===== src/rtl/mem_access_ctrl_pkg.sv =====
// ============================================================================
// Module      : mem_access_ctrl_pkg
// Description : Shared parameters for the data-memory access controller:
//               dmem word-address width, access-width codes, FSM encodings.
// Revision    : 1.0 - initial release
// ============================================================================
`default_nettype none

package mem_access_ctrl_pkg;

    localparam int ADDRWIDTH = 10;

    localparam logic [1:0] WIDTH_BYTE = 2'b00;
    localparam logic [1:0] WIDTH_HALF = 2'b01;
    localparam logic [1:0] WIDTH_WORD = 2'b10;

    typedef enum logic [1:0] {
        ST_IDLE     = 2'd0,
        ST_LOAD     = 2'd1,
        ST_RMW_READ = 2'd2,
        ST_WRITE    = 2'd3
    } state_t;

    // The reserved width code behaves exactly like a word access.
    function automatic logic is_misaligned(input logic [1:0] width, input logic [1:0] offset);
        if (width == WIDTH_BYTE)
            return 1'b0;
        else if (width == WIDTH_HALF)
            return offset[0];
        else
            return (offset != 2'b00);
    endfunction

    function automatic logic [1:0] align_offset(input logic [1:0] width, input logic [1:0] offset);
        if (width == WIDTH_BYTE)
            return offset;
        else if (width == WIDTH_HALF)
            return {offset[1], 1'b0};
        else
            return 2'b00;
    endfunction

endpackage

`default_nettype wire


===== src/rtl/mem_access_ctrl_load_format.sv =====
// ============================================================================
// Module      : mem_load_format
// Description : Combinational load formatter: selects the addressed byte or
//               half-word lane and sign- or zero-extends it to NB_DATA bits.
// Revision    : 1.0 - initial release
// ============================================================================
`default_nettype none

module mem_load_format
    import mem_access_ctrl_pkg::*;
#(
    parameter int NB_DATA = 32
) (
    input  logic [NB_DATA-1:0] i_word,
    input  logic [1:0]         i_offset,
    input  logic [1:0]         i_width,
    input  logic               i_unsigned,
    output logic [NB_DATA-1:0] o_data
);

    logic [15:0] w_half;
    logic [7:0]  w_byte;

    // Shifting the addressed lane down to bit 0 serves both byte and half.
    assign w_half = 16'(i_word >> {i_offset, 3'b000});
    assign w_byte = w_half[7:0];

    always_comb begin
        o_data = i_word;
        case (i_width)
            WIDTH_BYTE: o_data = {{(NB_DATA-8){~i_unsigned & w_byte[7]}}, w_byte};
            WIDTH_HALF: o_data = {{(NB_DATA-16){~i_unsigned & w_half[15]}}, w_half};
            default:    o_data = i_word;
        endcase
    end

endmodule

`default_nettype wire


===== src/rtl/mem_access_ctrl.sv =====
// ============================================================================
// Module      : mem_access_ctrl
// Description : EX/MEM data-memory access controller with sub-word stores by
//               read-modify-write. Optional macro MEM_ALIGN_CHECK_EN rejects
//               misaligned requests instead of force-aligning them.
// Revision    : 1.0 - initial release
// ============================================================================
`default_nettype none

module mem_access_ctrl
    import mem_access_ctrl_pkg::*;
#(
    parameter int NB_DATA = 32
) (
    input  logic                 i_clk,
    input  logic                 i_reset,
    input  logic                 i_valid,
    input  logic                 i_mem_read,
    input  logic                 i_mem_write,
    input  logic [1:0]           i_width,
    input  logic                 i_unsigned,
    input  logic [31:0]          i_addr,
    input  logic [NB_DATA-1:0]   i_wdata,
    output logic                 o_dmem_enable,
    output logic                 o_dmem_read,
    output logic                 o_dmem_write,
    output logic [ADDRWIDTH-1:0] o_dmem_addr,
    output logic [NB_DATA-1:0]   o_dmem_wdata,
    input  logic [NB_DATA-1:0]   i_dmem_rdata,
    output logic                 o_stall,
    output logic [NB_DATA-1:0]   o_rdata,
    output logic                 o_rdata_valid,
    output logic                 o_misaligned
);

    state_t               r_state;
    logic [1:0]           r_width;
    logic [1:0]           r_offset;
    logic                 r_unsigned;
    logic [15:0]          r_sub_wdata;
    logic                 r_dmem_enable;
    logic                 r_dmem_read;
    logic                 r_dmem_write;
    logic [ADDRWIDTH-1:0] r_dmem_addr;
    logic [NB_DATA-1:0]   r_dmem_wdata;
    logic [NB_DATA-1:0]   r_rdata;
    logic                 r_rdata_valid;

    logic                 w_accept;
    logic                 w_reject;
    logic                 w_sub_word;
    logic [1:0]           w_offset;
    logic [NB_DATA-1:0]   w_load_data;
    logic [NB_DATA-1:0]   w_merged;
    logic                 w_unused_addr;

    assign w_unused_addr = ^i_addr[31:ADDRWIDTH+2];

    assign w_accept   = (r_state == ST_IDLE) && i_valid && (i_mem_read || i_mem_write);
    assign w_sub_word = (i_width == WIDTH_BYTE) || (i_width == WIDTH_HALF);

`ifdef MEM_ALIGN_CHECK_EN
    logic r_misaligned;
    assign w_reject     = is_misaligned(i_width, i_addr[1:0]);
    assign w_offset     = i_addr[1:0];
    assign o_misaligned = r_misaligned;
`else
    assign w_reject     = 1'b0;
    assign w_offset     = align_offset(i_width, i_addr[1:0]);
    assign o_misaligned = 1'b0;
`endif

    mem_load_format #(
        .NB_DATA    (NB_DATA)
    ) u_load_format (
        .i_word     (i_dmem_rdata),
        .i_offset   (r_offset),
        .i_width    (r_width),
        .i_unsigned (r_unsigned),
        .o_data     (w_load_data)
    );

    // Replace only the addressed lane(s) of the word read back from dmem.
    always_comb begin
        w_merged = i_dmem_rdata;
        for (int n = 0; n < NB_DATA/8; n++) begin
            if (n == int'(r_offset))
                w_merged[8*n +: 8] = r_sub_wdata[7:0];
            if ((r_width == WIDTH_HALF) && (n == int'(r_offset) + 1))
                w_merged[8*n +: 8] = r_sub_wdata[15:8];
        end
    end

    always_ff @(posedge i_clk) begin
        if (!i_reset) begin
            r_state       <= ST_IDLE;
            r_width       <= 2'b00;
            r_offset      <= 2'b00;
            r_unsigned    <= 1'b0;
            r_sub_wdata   <= '0;
            r_dmem_enable <= 1'b0;
            r_dmem_read   <= 1'b0;
            r_dmem_write  <= 1'b0;
            r_dmem_addr   <= '0;
            r_dmem_wdata  <= '0;
            r_rdata       <= '0;
            r_rdata_valid <= 1'b0;
`ifdef MEM_ALIGN_CHECK_EN
            r_misaligned  <= 1'b0;
`endif
        end else begin
            r_rdata_valid <= 1'b0;
`ifdef MEM_ALIGN_CHECK_EN
            r_misaligned  <= w_accept && w_reject;
`endif
            case (r_state)
                ST_IDLE: begin
                    if (w_accept && !w_reject) begin
                        r_width       <= i_width;
                        r_offset      <= w_offset;
                        r_unsigned    <= i_unsigned;
                        r_sub_wdata   <= i_wdata[15:0];
                        r_dmem_enable <= 1'b1;
                        r_dmem_addr   <= i_addr[ADDRWIDTH+1:2];
                        // A write wins when both read and write are requested.
                        if (!i_mem_write) begin
                            r_state     <= ST_LOAD;
                            r_dmem_read <= 1'b1;
                        end else if (w_sub_word) begin
                            r_state     <= ST_RMW_READ;
                            r_dmem_read <= 1'b1;
                        end else begin
                            r_state      <= ST_WRITE;
                            r_dmem_write <= 1'b1;
                            r_dmem_wdata <= i_wdata;
                        end
                    end
                end
                ST_LOAD: begin
                    r_rdata       <= w_load_data;
                    r_rdata_valid <= 1'b1;
                    r_dmem_enable <= 1'b0;
                    r_dmem_read   <= 1'b0;
                    r_state       <= ST_IDLE;
                end
                ST_RMW_READ: begin
                    r_dmem_read  <= 1'b0;
                    r_dmem_write <= 1'b1;
                    r_dmem_wdata <= w_merged;
                    r_state      <= ST_WRITE;
                end
                ST_WRITE: begin
                    r_dmem_enable <= 1'b0;
                    r_dmem_write  <= 1'b0;
                    r_state       <= ST_IDLE;
                end
                default: begin
                    r_dmem_enable <= 1'b0;
                    r_dmem_read   <= 1'b0;
                    r_dmem_write  <= 1'b0;
                    r_state       <= ST_IDLE;
                end
            endcase
        end
    end

    assign o_dmem_enable = r_dmem_enable;
    assign o_dmem_read   = r_dmem_read;
    assign o_dmem_write  = r_dmem_write;
    assign o_dmem_addr   = r_dmem_addr;
    assign o_dmem_wdata  = r_dmem_wdata;
    assign o_stall       = (r_state != ST_IDLE);
    assign o_rdata       = r_rdata;
    assign o_rdata_valid = r_rdata_valid;

endmodule

`default_nettype wire


===== config.mk =====
export PLATFORM = asap7
export DESIGN_NAME = mem_access_ctrl
export DESIGN_NICKNAME = d
export VERILOG_FILES = /design/src/rtl/mem_access_ctrl_pkg.sv /design/src/rtl/mem_access_ctrl_load_format.sv /design/src/rtl/mem_access_ctrl.sv
export SDC_FILE = /design/constraint.sdc
export NUM_CORES = 1
export LEC_CHECK = 0
export BUFFER_PORTS_ARGS = -buffer_cell BUFx4_ASAP7_75t_R
export CAP_MARGIN = 10
export CORE_ASPECT_RATIO = 1.4
export CORE_MARGIN = 1.5
export CORE_UTILIZATION = 35
export CORNER = WC
export DETAILED_ROUTE_END_ITERATION = 8
export GPL_TIMING_DRIVEN = 0
export PLACE_DENSITY = 0.6
export RECOVER_POWER = 100
export SLEW_MARGIN = 30
export SYNTH_ARGS = -nofsm -noshare
export SYNTH_HDL_FRONTEND = slang
export SYNTH_SLANG_ARGS = --single-unit

===== constraint.sdc =====
# times in ps, capacitances in fF
create_clock -name i_clk -period 660 [get_ports i_clk]
set_input_delay 99 -clock i_clk [delete_from_list [all_inputs] [get_ports i_clk]]
set_output_delay 99 -clock i_clk [all_outputs]
set_load 3 [all_outputs]

# Word level (Yosys, flattened, before mapping)

Index checks and enable logic that the tools add are counted.

Register bits: 101
Input bits: 104
Output and inout bits: 80
Word-level logic and storage cells: 87

$add $sub $neg: 1
Equality and inequality tests: 15
Shifts and indexed selects: 1
Multiplexer cells: 30
Bitwise gates (word level): 3
Reduce and logical (&&, ||, !) cells: 25

Operators by type and width:

| kind                                                                   | count |
|---|---|
| 32-bit one-hot mux with 2 select lines                                 | 2 |
| 32-bit two-way mux                                                     | 3 |
| 8-bit two-way mux                                                      | 8 |
| 2-bit by 32-bit equality test with 1-bit output (first input constant) | 1 |
| 3-bit by 32-bit equality test with 1-bit output (first input constant) | 1 |
| 32-bit logical NOT                                                     | 1 |
| 32-bit by 5-bit right shift with 16-bit output                         | 1 |
| 1-bit two-way mux                                                      | 9 |
| 2-bit logical NOT                                                      | 4 |
| 2-bit two-way mux                                                      | 4 |
| 4-bit AND reduction                                                    | 2 |
| 2-bit nonzero test                                                     | 4 |
| 2-bit by 1-bit equality test with 1-bit output (second input constant) | 3 |
| 1-bit logical AND                                                      | 6 |
| 2-bit inequality test (second input constant)                          | 3 |
| 2-bit one-hot mux with 3 select lines                                  | 1 |
| 2-bit equality test (first input constant)                             | 2 |
| 2-bit equality test (second input constant)                            | 2 |
| 1-bit one-hot mux with 2 select lines                                  | 2 |
| 2-bit AND reduction                                                    | 2 |
| 2-bit OR reduction                                                     | 2 |
| 2-bit by 1-bit adder with 3-bit output (second input constant)         | 1 |
| 2-bit by 3-bit equality test with 1-bit output (first input constant)  | 1 |
| 3-bit inequality test (second input constant)                          | 1 |
| 7 further kinds                                                        | 9 |

# Longest topological paths before layout

Gate-level depths: netlist of run 1.

Depth in word-level cells: 6
Mapped depth: 8
Gate-level depth less buffers: 5

# Cells and area by module

A second synthesis of run 1 with hierarchy kept.

Cell total of the unflattened synthesis: 699
Area, all modules: 87.290 sq um

Modules (own cells, without submodules):

| module          | instances | cells each | area an instance (sq um) | sequential area each (sq um) |
|---|---|---|---|---|
| mem_access_ctrl | 1         | 579        | 74.489                   | 29.452 |
| mem_load_format | 1         | 120        | 12.801                   | 0.000 |

# Worst setup path after synthesis of run 1

No wires, ideal clock.

Kind: register to register
Start point: register r_offset[0]
End point: register r_rdata[16], in the netlist o_rdata[16]
Setup time: 28.2 ps
Data arrival time: 378.4 ps
Path slack: 253.4 ps
Cell stages (with the launch flop): 8
Period minus slack after synthesis: 406.6 ps
Cell sequence: DFFHQNx1 INVx3 BUFx6f AND3x1 OA211x2 OA31x2 BUFx6f OA21x2

Word-level cells in the longest chain between the ends: 3
Elaborated cells between the ends (all ways): 4

Ends and longest elaborated chain:

| item                                             | RTL line                                                             | RTL |
|---|---|---|
| from (decl)                                      | mem_access_ctrl.sv:38                                                | `logic [1:0] r_offset;` |
| from (signal assigned)                           | mem_access_ctrl.sv:120                                               | `r_offset <= w_offset;` |
| 32-bit by 5-bit right shift with 16-bit output * | mem_access_ctrl_load_format.sv:25                                    | `assign w_half = 16'(i_word >> {i_offset, 3'b000});` |
| 1-bit AND, on equally long branches              | mem_access_ctrl_load_format.sv:32, mem_access_ctrl_load_format.sv:31 |  |
| 32-bit one-hot mux with 2 select lines *         | mem_access_ctrl_load_format.sv:30                                    | `case (i_width)` |
| to (signal assigned)                             | mem_access_ctrl.sv:140                                               | `r_rdata <= w_load_data;` |
| to (decl)                                        | mem_access_ctrl.sv:46                                                | `logic [NB_DATA-1:0] r_rdata;` |

Every way passes the cells marked *; elsewhere a longest branch is shown, timed or not.
A chain may end at the register's enable or synchronous reset.

# Worst setup path after layout of run 1

Start point: register r_offset[0]
End point: register r_rdata[20], in the netlist o_rdata[20]

Same word-level chain as after synthesis.

==> flow_summary_export.csv, run 1 <==
group,metric,value,unit
pwr,power_density,3700,nW/um2
setup_path,slowest_stage,"DFFHQNx1",
die,dieWidth,16.3,um
synth,syn_inst,716,
cts,ctsResizeCount,0,
setup_path,cp_max_fo,10,
cts,cts_root_buf,"BUFx4",
sta,maxSlewHeadroom,65.4,%
setup_path,worst_path_largest_cell_delay,122,ps
placement,post-dp-hpwl,2080,um
sta,hold_ws,61.4,ps
job,cap_violations,0,
hold_path,min_to,"r_state[1]$_SDFFE_PN0P_",
sta,rsz0062_at_grt,"false",
cts,ctsHoldBuffers,0,
setup_path,cp.required,741,ps
setup_path,worstReg2RegStart,"r_offset[0]$_SDFFE_PN0P_",
status,status,"finished clean",
global_routing,grt_pass1_vias,6461,
hold_path,worstHoldPathType,"in2reg",
layout,final_cells,1029,
setup_path,rrSetupSlack,145,ps
layout,regArea,29.5,um2
routing,avgRoutedWirePerCell,2.53,um
layout,fin_area,109,um2
layout,fillCellCount,1350,
setup_path,critPathLaunchType,"flip-flop",
global_routing,grt_max_degree,16,
synth,syn_area_per_cell,0.120,um2
cts,clkTransAtPathRegs,46,ps
sta,fmax,1940,MHz
cts,htreeDepth,3,
placement,gp_congestion,0.563,
die,dieHeight,21.6,um
sta,timing.final.crit_share,78.0,%
layout,antenna_cells,0,
cts,cts_setup_buffers,0,
layout,multiInputGateArea,43.6,um2
sta,worstMarginPinSlew,111,ps
pwr,leakage,1520,nW
setup_path,cp_top_family,"buffers and inverters",
layout,num-nets-final,992,
global_routing,track_usage,8.91,%
hold_path,min_from,"i_valid",
layout,layout_commonest_cell,"BUFx4",
synth,synth_fp_nets,820,
synth,syn-cell-area,86.3,um2
routing,viasPerCell,6.90,
routing,vias,7098,
setup_path,cp.buffers_inverters,3,
sta,setup_viol,0,
sta,hold_viol,0,
placement,placed_area,107,um2
layout,drive_above_1_share,52.3,%
setup_path,crit_top_cell,"BUFx2",
cts,cts_sinks,101,
placement,pre_cts_slack,214,ps
routing,drcViolationCount,0,
sta,period_needed,515,ps
layout,synthToLayoutAreaGrowth,26.0,%
routing,m3_length,1270,um
routing,wl_m4,228,um
placement,port_buffers,161,
hold_path,min_path_cells,3,
cts,clk_latency,101,ps
synth,seq_area_frac_synth,34.1,%
pwr,vdd_drop_max,1160,uV
global_routing,grt_first_pass_wirelength,3770,um
setup_path,critical_path_class,"reg2reg",
setup_path,crit_path_end_kind,"flip-flop",
cts,cts-buffers-inserted,9,
sta,clock_skew,8.33,ps
cts,cts_max_path_buffers,2,
synth,synth_warnings,1,
sta,setup_tns,0,ps
synth,synth_cell_types,35,
routing,ant_nets,0,
layout,layout_common_cells,"170 x BUFx4, 106 x BUFx2, 101 x DFFHQNx1",
setup_path,reg2reg_depth,7,
setup_path,r2r_end,"o_rdata[20]$_SDFFE_PN0P_",
placement,post-place-cells,1013,
die,rows,68,
routing,drt_iter0_markers,150,
setup_path,cp.arrival,595,ps
global_routing,overflow,0,
cts,cts_tree,"done",
die,boundaryPins,184,
routing,firstDrtPassIters,4,
routing,wirelength,2600,um
die,die-area,351,um2
sta,fin_ws,145,ps
setup_path,critical_path.cell_chain,"INVx1, BUFx2, AND3x1, OA211x2, OA31x2, BUFx2, OA21x2",
die,start_util,35.5,%
routing,wl_m2,932,um
die,core_region_area,243,um2
synth,synth_seq_cells,101,
sta,maxSlewViolCount,0,
-- final cells by class --
type                       instances  area share [%]
tie                                1          0.0402
buffer                           112            7.93
inverter                          95            3.84
multi-input combinational        407            40.1
clock buffer                      16            2.23
sequential                       101            27.1
timing repair buffer             161            15.1
tap                              136            3.65
-- state kept, by name (all words and copies together), names as in the netlist --
register       flops
o_dmem_read        1
r_offset           2
r_sub_wdata       16
o_rdata           32
o_dmem_wdata      32
o_dmem_write       1
r_state            2
r_unsigned         1
o_rdata_valid      1
r_width            2
o_dmem_enable      1
o_dmem_addr       10
-- cell usage after synthesis, drive strengths merged --
cell    count  area share (%)
AOI221     15             3.5
OAI22       8             1.4
AO221      22             3.7
OA31        1            0.25
AND2       27             2.8
AO222       7             1.4
NAND2      65             6.7
AO21       70             7.1
OAI21       3            0.41
NAND3       1            0.19
OR2        12             1.2
TIELO       1           0.051
AO22        7             1.1
OA21       61             7.2
INV        95             4.9
NOR2        9            0.98
DFFHQN    101              34
OA211      65             8.8
AO211       1            0.27
AND4        1            0.12
AND3       27             2.7
AO32        2            0.27
BUF       112              10
OR3         1            0.10
AOI21       1            0.14
OR4         1            0.12
-- where the power goes --
| part | internal [W] | switching (W) | total (W) |
|---|---|---|---|
| sequential | 0.000161 | 0.00000934 | 0.000171 |
| clock | 0.0000563 | 0.0000480 | 0.000104 |
| combinational | 0.0000680 | 0.0000581 | 0.000127 |
-- metrics by stage --
stage,utilization [%],total power (W)
2_1_floorplan,-,0.000262
3_3_place_gp,43.9,0.000305
3_5_place_dp,43.9,0.000305
4_1_cts,44.9,0.000406
5_1_grt,44.7,0.000415
6_report,44.7,0.000402
-- layer usage --
layer / up-vias / GRT usage [%]
M1: 2763 / -
M2: 3790 / 18.0
M3: 407 / 18.3
M4: 130 / 3.11
M5: 8 / 4.01
M6: 0 / 0
M7: - / 0
-- worst reg2reg max path, stage delays in order (launching register included) --
cell,delay [ps]
DFFHQNx1,122
INVx1,59
BUFx2,65
AND3x1,45
OA211x2,45
OA31x2,57
BUFx2,59
OA21x2,45
-- worst max path at each step --
stage	from	end	slack, ps	cells after the start
finish	r_offset[0]$_SDFFE_PN0P_	o_rdata[20]$_SDFFE_PN0P_	145	7
global route	r_offset[0]$_SDFFE_PN0P_	o_rdata[21]$_SDFFE_PN0P_	132	7
CTS	r_offset[0]$_SDFFE_PN0P_	o_rdata[5]$_SDFFE_PN0P_	211	7
detailed placement	i_mem_write	r_sub_wdata[10]$_SDFFE_PN0P_	214	7
global placement	i_mem_write	r_sub_wdata[8]$_SDFFE_PN0P_	214	7
floorplan	r_offset[0]$_SDFFE_PN0P_	o_rdata[16]$_SDFFE_PN0P_	253	7
-- cell families (layout without fill, tap and decap cells) --
family | after synthesis | after routing | share of synthesized area (%)
buffers and inverters | 207 | 384 | 15.3
other | 1 | 1 | 0.0507
and+or+nand+nor | 144 | 144 | 15.0
DFF | 101 | 101 | 34.1
AOI/OAI and AO/OA | 263 | 263 | 35.5
(Power assumes the default switching activity.)
==> run 2, diff against run 1 <==
ABC_AREA = 1   (was unset)
PLACE_DENSITY = 0.62   (was 0.6)
clock period = 420 ps   (was 660 ps; I/O delays follow)
==> flow_summary_export.csv, run 2 <==
group,metric,value,unit
status,status,"finished clean",
cts,cts_max_path_buffers,2,
sta,rsz0062_at_grt,"true",
global_routing,overflow,0,
cts,cts_root_buf,"BUFx4",
synth,synth_area_leaders,"DFFHQNx1 33%, OA21x2 13%, OAI21x1 11%",
routing,m3_length,1350,um
pwr,power_density,5740,nW/um2
cts,cts_sinks,101,
pwr,combPwrFrac,38.4,%
routing,wl_m4,205,um
layout,synthToLayoutAreaGrowth,29.1,%
synth,synth_seq_cells,101,
synth,async_flop_share,0,%
synth,syn_inst,756,
setup_path,critical_path_class,"reg2reg",
setup_path,cp_max_fo,10,
cts,cts_tree,"done",
routing,vias,7510,
sta,hold_viol,0,
sta,fmax,2410,MHz
hold_path,worstHoldPathType,"in2reg",
synth,yosys.area.top_type,"DFFHQNx1",
layout,layout_commonest_cell,"BUFx4",
placement,gp_congestion,0.570,
layout,antenna_cells,0,
routing,firstDrtPassIters,4,
setup_path,slowest_stage,"DFFHQNx2",
setup_path,worstSetupStartpoint,"r_state[0]$_SDFFE_PN0P_",
layout,num-nets-final,1081,
die,rows,69,
layout,regArea,29.5,um2
layout,drive_above_1_share,44.3,%
pwr,vdd_drop_max,1850,uV
setup_path,worstReg2RegStart,"r_state[0]$_SDFFE_PN0P_",
cts,htreeDepth,3,
pwr,p_switching,0.000230,W
layout,fillCellCount,1402,
sta,clock_skew,8.49,ps
sta,timing.final.crit_share,99.0,%
sta,setup_viol,0,
synth,seq_area_frac_synth,32.7,%
routing,wl_m2,951,um
setup_path,crit_path_end_kind,"flip-flop",
die,core_region_area,252,um2
placement,port_buffers,162,
setup_path,cp.arrival,495,ps
synth,syn_area_per_cell,0.119,um2
layout,multiInputGateArea,49.5,um2
sta,maxSlewHeadroom,50.5,%
die,boundaryPins,184,
cts,clkTransAtPathRegs,50,ps
global_routing,grt_pass1_vias,7052,
setup_path,critPathLaunchType,"flip-flop",
global_routing,grt_first_pass_wirelength,4000,um
routing,wirelength,2650,um
synth,synth_fp_nets,860,
layout,final_cells,1120,
routing,drcViolationCount,0,
synth,syn-cell-area,90.0,um2
global_routing,track_usage,8.80,%
die,die-area,364,um2
sta,maxSlewViolCount,0,
sta,period_needed,416,ps
synth,synth_top_flop_cell,"DFFHQNx1",
die,start_util,35.8,%
routing,drt_iter0_markers,69,
routing,avgRoutedWirePerCell,2.37,um
synth,synth_top_area_share,32.7,%
pwr,clkPwrFrac,20.5,%
setup_path,cp_top_family,"buffers and inverters",
routing,ant_nets,0,
sta,worstMarginPinSlew,158,ps
sta,hold_ws,14.8,ps
synth,synth_warnings,1,
cts,clk_latency,103,ps
synth,synthTopCellsByCount,"132 x INVx1, 117 x OA21x2, 101 x DFFHQNx1, 87 x AO21x1, 87 x OAI21x1",
die,dieHeight,22.0,um
cts,cts-buffers-inserted,9,
routing,viasPerCell,6.71,
setup_path,critical_path.cell_chain,"INVx2, NOR2x2, INVx2, BUFx3, BUFx3, OAI21x1, AOI21x1",
layout,layout_common_cells,"170 x BUFx4, 131 x INVx1, 117 x OA21x2",
synth,yosysMostFrequentCell,"INVx1",
pwr,leakage,1590,nW
die,dieWidth,16.6,um
pwr,p_int,0.000435,W
pwr,seqPwrFrac,41.1,%
setup_path,cp.required,499,ps
setup_path,cp.buffers_inverters,4,
global_routing,grt_max_degree,18,
synth,synth_cell_types,26,
job,cap_violations,0,
placement,post-dp-hpwl,2190,um
placement,post-place-cells,1056,
pwr,p_sw_share,34.6,%
setup_path,worst_path_largest_cell_delay,117,ps
hold_path,min_from,"i_width[1]",
-- run 2: changes by cell type after synthesis, moves of 23 or more --
cell,before,now
INVx1,92,132
AOI21x1,1,71
OA211x2,65,1
AND3x1,27,4
OA21x2,61,117
OAI21x1,3,87
NAND2x1,63,13
BUFx2,92,45
AOI22x1,0,24
-- run 2: metrics by stage --
stage               setup slack [ps]  area [um2]  util, %  total power (W)  setup TNS, ps
detailed placement             -9.60         111     44.0         0.000534           -177
global route                   -6.45         116     46.2         0.000690          -85.1
global placement               -12.6         111     44.0         0.000533           -228
floorplan                       34.7        90.0        -         0.000455              0
finish                          4.23         116     46.2         0.000667              0
CTS                             6.65         115     45.9         0.000668              0
-- run 2: metal layers --
metal	share of wire, %	vias up	track usage (%)
M7	0	-	0
M6	0	0	0
M5	5.4	4	3.55
M4	7.7	115	2.83
M3	51	359	18.6
M2	36	4076	17.6
M1	-	2956	-
-- run 2: cell families (layout without fill, tap and decap cells) --
family	after synthesis	count (layout)	synth area share (%)
AOI/OAI and AO/OA	394	394	47.2
buffers and inverters	193	419	12.2
DFF	101	101	32.7
other	1	1	0.0486
and+or+nand+nor	67	67	7.81
-- run 2: tightest hold or removal path, stage by stage --
cell and delay [ps]:
BUFx4 30, NAND2x1 18, NAND2x1 18, AOI21x1 15
-- run 2: what timing repair did --
item                       in CTS  in global routing
hold buffers                   35                  8
gates resized for setup         2                  2
setup buffers                   2                  3
hold endpoints to repair       37                 13
setup endpoints to repair      26                 41
pin swaps                       0                  1
-- run 2: final timing paths --
check                           depth (start not counted)  slack [ps]                       endpoint
worst min register to register                          1          94        r_unsigned$_SDFFE_PN0P_
worst max-delay path                                    7           4  o_dmem_wdata[17]$_SDFFE_PN0P_
worst max register to register                          7           4  o_dmem_wdata[17]$_SDFFE_PN0P_
worst min-delay path                                    4          15       o_dmem_read$_SDFFE_PN0P_
-- run 2: layout make-up --
class	instances	area share, %
Multi-Input combinational cell	461	42.6
Buffer	57	4.18
Inverter	136	5.27
Sequential cell	101	25.4
Tie cell	1	0.0376
Clock inverter	4	0.577
Tap cell	138	3.46
Timing Repair Buffer	210	17.3
Clock buffer	12	1.20
-- run 2: power by group through the flow --
stage	logic, W	clock network [W]	registers [W]
final	0.000256	0.000137	0.000274
after global routing	0.000268	0.000146	0.000276
after CTS	0.000256	0.000138	0.000274
after detailed placement	0.000250	0	0.000285
after global placement	0.000249	0	0.000284
after floorplan	0.000172	0	0.000283
==> run 3, diff against run 2 <==
CORE_UTILIZATION = 49   (was 35)
PLACE_DENSITY = 0.8   (was 0.62)
==> flow_summary_export.csv, run 3 (synthesis gave the netlist of run 2 again) <==
group,metric,value,unit
status,status,"finished clean",
die,dieHeight,19.0,um
global_routing,grt_max_degree,19,
sta,period_needed,414,ps
setup_path,critical_path_class,"reg2reg",
setup_path,crit_path_end_kind,"flip-flop",
layout,drive_above_1_share,43.9,%
setup_path,rrSetupSlack,6,ps
routing,firstDrtPassIters,4,
layout,antenna_cells,0,
global_routing,track_usage,10.5,%
cts,cts_tree,"done",
sta,hold_viol,0,
layout,synthToLayoutAreaGrowth,28.4,%
sta,setup_viol,0,
sta,timing.final.crit_share,98.7,%
layout,regArea,29.5,um2
sta,hold_ws,4.95,ps
placement,pre_cts_slack,-13.2,ps
sta,fmax,2410,MHz
die,rows,58,
die,dieWidth,14.5,um
cts,htreeDepth,3,
placement,post-dp-hpwl,1970,um
layout,num-nets-final,1075,
cts,cts_max_path_buffers,2,
sta,maxSlewHeadroom,53.2,%
die,boundaryPins,184,
routing,wirelength,2400,um
placement,post-place-cells,1034,
hold_path,min_path_cells,3,
sta,worstMarginPinSlew,150,ps
hold_path,min_to,"o_dmem_wdata[20]$_SDFFE_PN0P_",
layout,layout_commonest_cell,"BUFx4",
hold_path,worstHoldPathType,"in2reg",
die,die-area,275,um2
die,start_util,50.4,%
setup_path,cp.arrival,494,ps
pwr,leakage,1590,nW
sta,clock_skew,8.90,ps
layout,fillCellCount,981,
pwr,power_density,5820,nW/um2
placement,gp_congestion,0.588,
cts,clk_latency,104,ps
global_routing,grt_first_pass_wirelength,3640,um
die,core_region_area,178,um2
routing,viasPerCell,6.78,
setup_path,cp.required,499,ps
routing,drcViolationCount,0,
global_routing,overflow,0,
pwr,vdd_drop_max,2150,uV
placement,port_buffers,162,
setup_path,reg2reg_depth,7,
pwr,power.total,0.000673,W
job,cap_violations,0,
layout,layout_common_cells,"171 x BUFx4, 132 x INVx1, 117 x OA21x2",
routing,vias,7403,
hold_path,min_from,"i_wdata[20]",
setup_path,r2r_end,"o_dmem_wdata[22]$_SDFFE_PN0P_",
setup_path,critPathLaunchType,"flip-flop",
routing,ant_nets,0,
cts,cts_root_buf,"BUFx4",
layout,final_cells,1092,
sta,maxSlewViolCount,0,
setup_path,cp_max_fo,10,
cts,cts_sinks,101,
sta,fin_ws,5.63,ps
sta,rsz0062_at_grt,"true",
routing,drt_iter0_markers,126,
cts,cts-buffers-inserted,9,
cts,clkTransAtPathRegs,50,ps
routing,avgRoutedWirePerCell,2.20,um
setup_path,worstReg2RegStart,"r_state[0]$_SDFFE_PN0P_",
layout,multiInputGateArea,49.5,um2
global_routing,grt_pass1_vias,6911,
-- run 3: changes by cell type in the layout (fill, tap and decap cells not counted), sizes merged --
cell	delta
BUF	-7
CKINVDC	+1
-- run 3: critical path, cell delays in order, from the launching register on --
cell	delay, ps
DFFHQNx2	114
INVx2	32
NOR2x2	36
INVx2	38
BUFx3	53
BUFx3	62
OAI21x1	30
AOI21x1	19
-- run 3: per-layer routing --
layer	GRT usage (%)	wire length [um]	vias to the layer above
M1	-	-	2944
M2	21.1	805	3863
M3	22.4	1210	480
M4	3.24	230	116
M5	4.17	152	0
M6	0	0	0
M7	0	0	-
-- run 3: area by class of cell --
cell class,count,area share [%]
Tap cell,116,2.93
Inverter,136,5.29
Multi-Input combinational cell,461,42.9
Clock buffer,11,1.27
Buffer,57,4.24
Timing Repair Buffer,204,17.0
Sequential cell,101,25.5
Clock inverter,5,0.820
Tie cell,1,0.0379
-- run 3: worst max path at each step --
stage	end	cells after the start	start	slack, ps
2_1_floorplan	o_dmem_wdata[27]$_SDFFE_PN0P_	7	r_state[0]$_SDFFE_PN0P_	35
3_3_place_gp	o_dmem_wdata[4]$_SDFFE_PN0P_	7	r_state[0]$_SDFFE_PN0P_	-12
3_5_place_dp	o_dmem_wdata[20]$_SDFFE_PN0P_	7	r_state[0]$_SDFFE_PN0P_	-13
4_1_cts	o_dmem_wdata[5]$_SDFFE_PN0P_	6	r_state[0]$_SDFFE_PN0P_	7
5_1_grt	o_dmem_wdata[23]$_SDFFE_PN0P_	7	r_state[0]$_SDFFE_PN0P_	-2
6_report	o_dmem_wdata[22]$_SDFFE_PN0P_	7	r_state[0]$_SDFFE_PN0P_	6
-- run 3: repair_timing --
action / CTS / global route
endpoints found under the setup margin: 26 / 17
endpoints found under the hold margin: 16 / 24
hold buffers: 16 / 24
setup buffers: 2 / 0
gates cloned: 0 / 0
resized for setup: 2 / 2
-- run 3: where the power goes --
group,leakage [nW],internal [W],switching [W]
combinational,1280,0.000118,0.000134
clock,36.7,0.0000598,0.0000853
sequential,276,0.000263,0.0000116
-- run 3: metrics by stage --
stage | area [um2] | setup TNS [ps] | util [%]
4_1_cts | 114 | 0 | 63.8
3_5_place_dp | 110 | -279 | 61.6
5_1_grt | 116 | -11.2 | 64.8
2_1_floorplan | 90.0 | 0 | -
6_report | 116 | 0 | 64.8
3_3_place_gp | 110 | -261 | 61.6
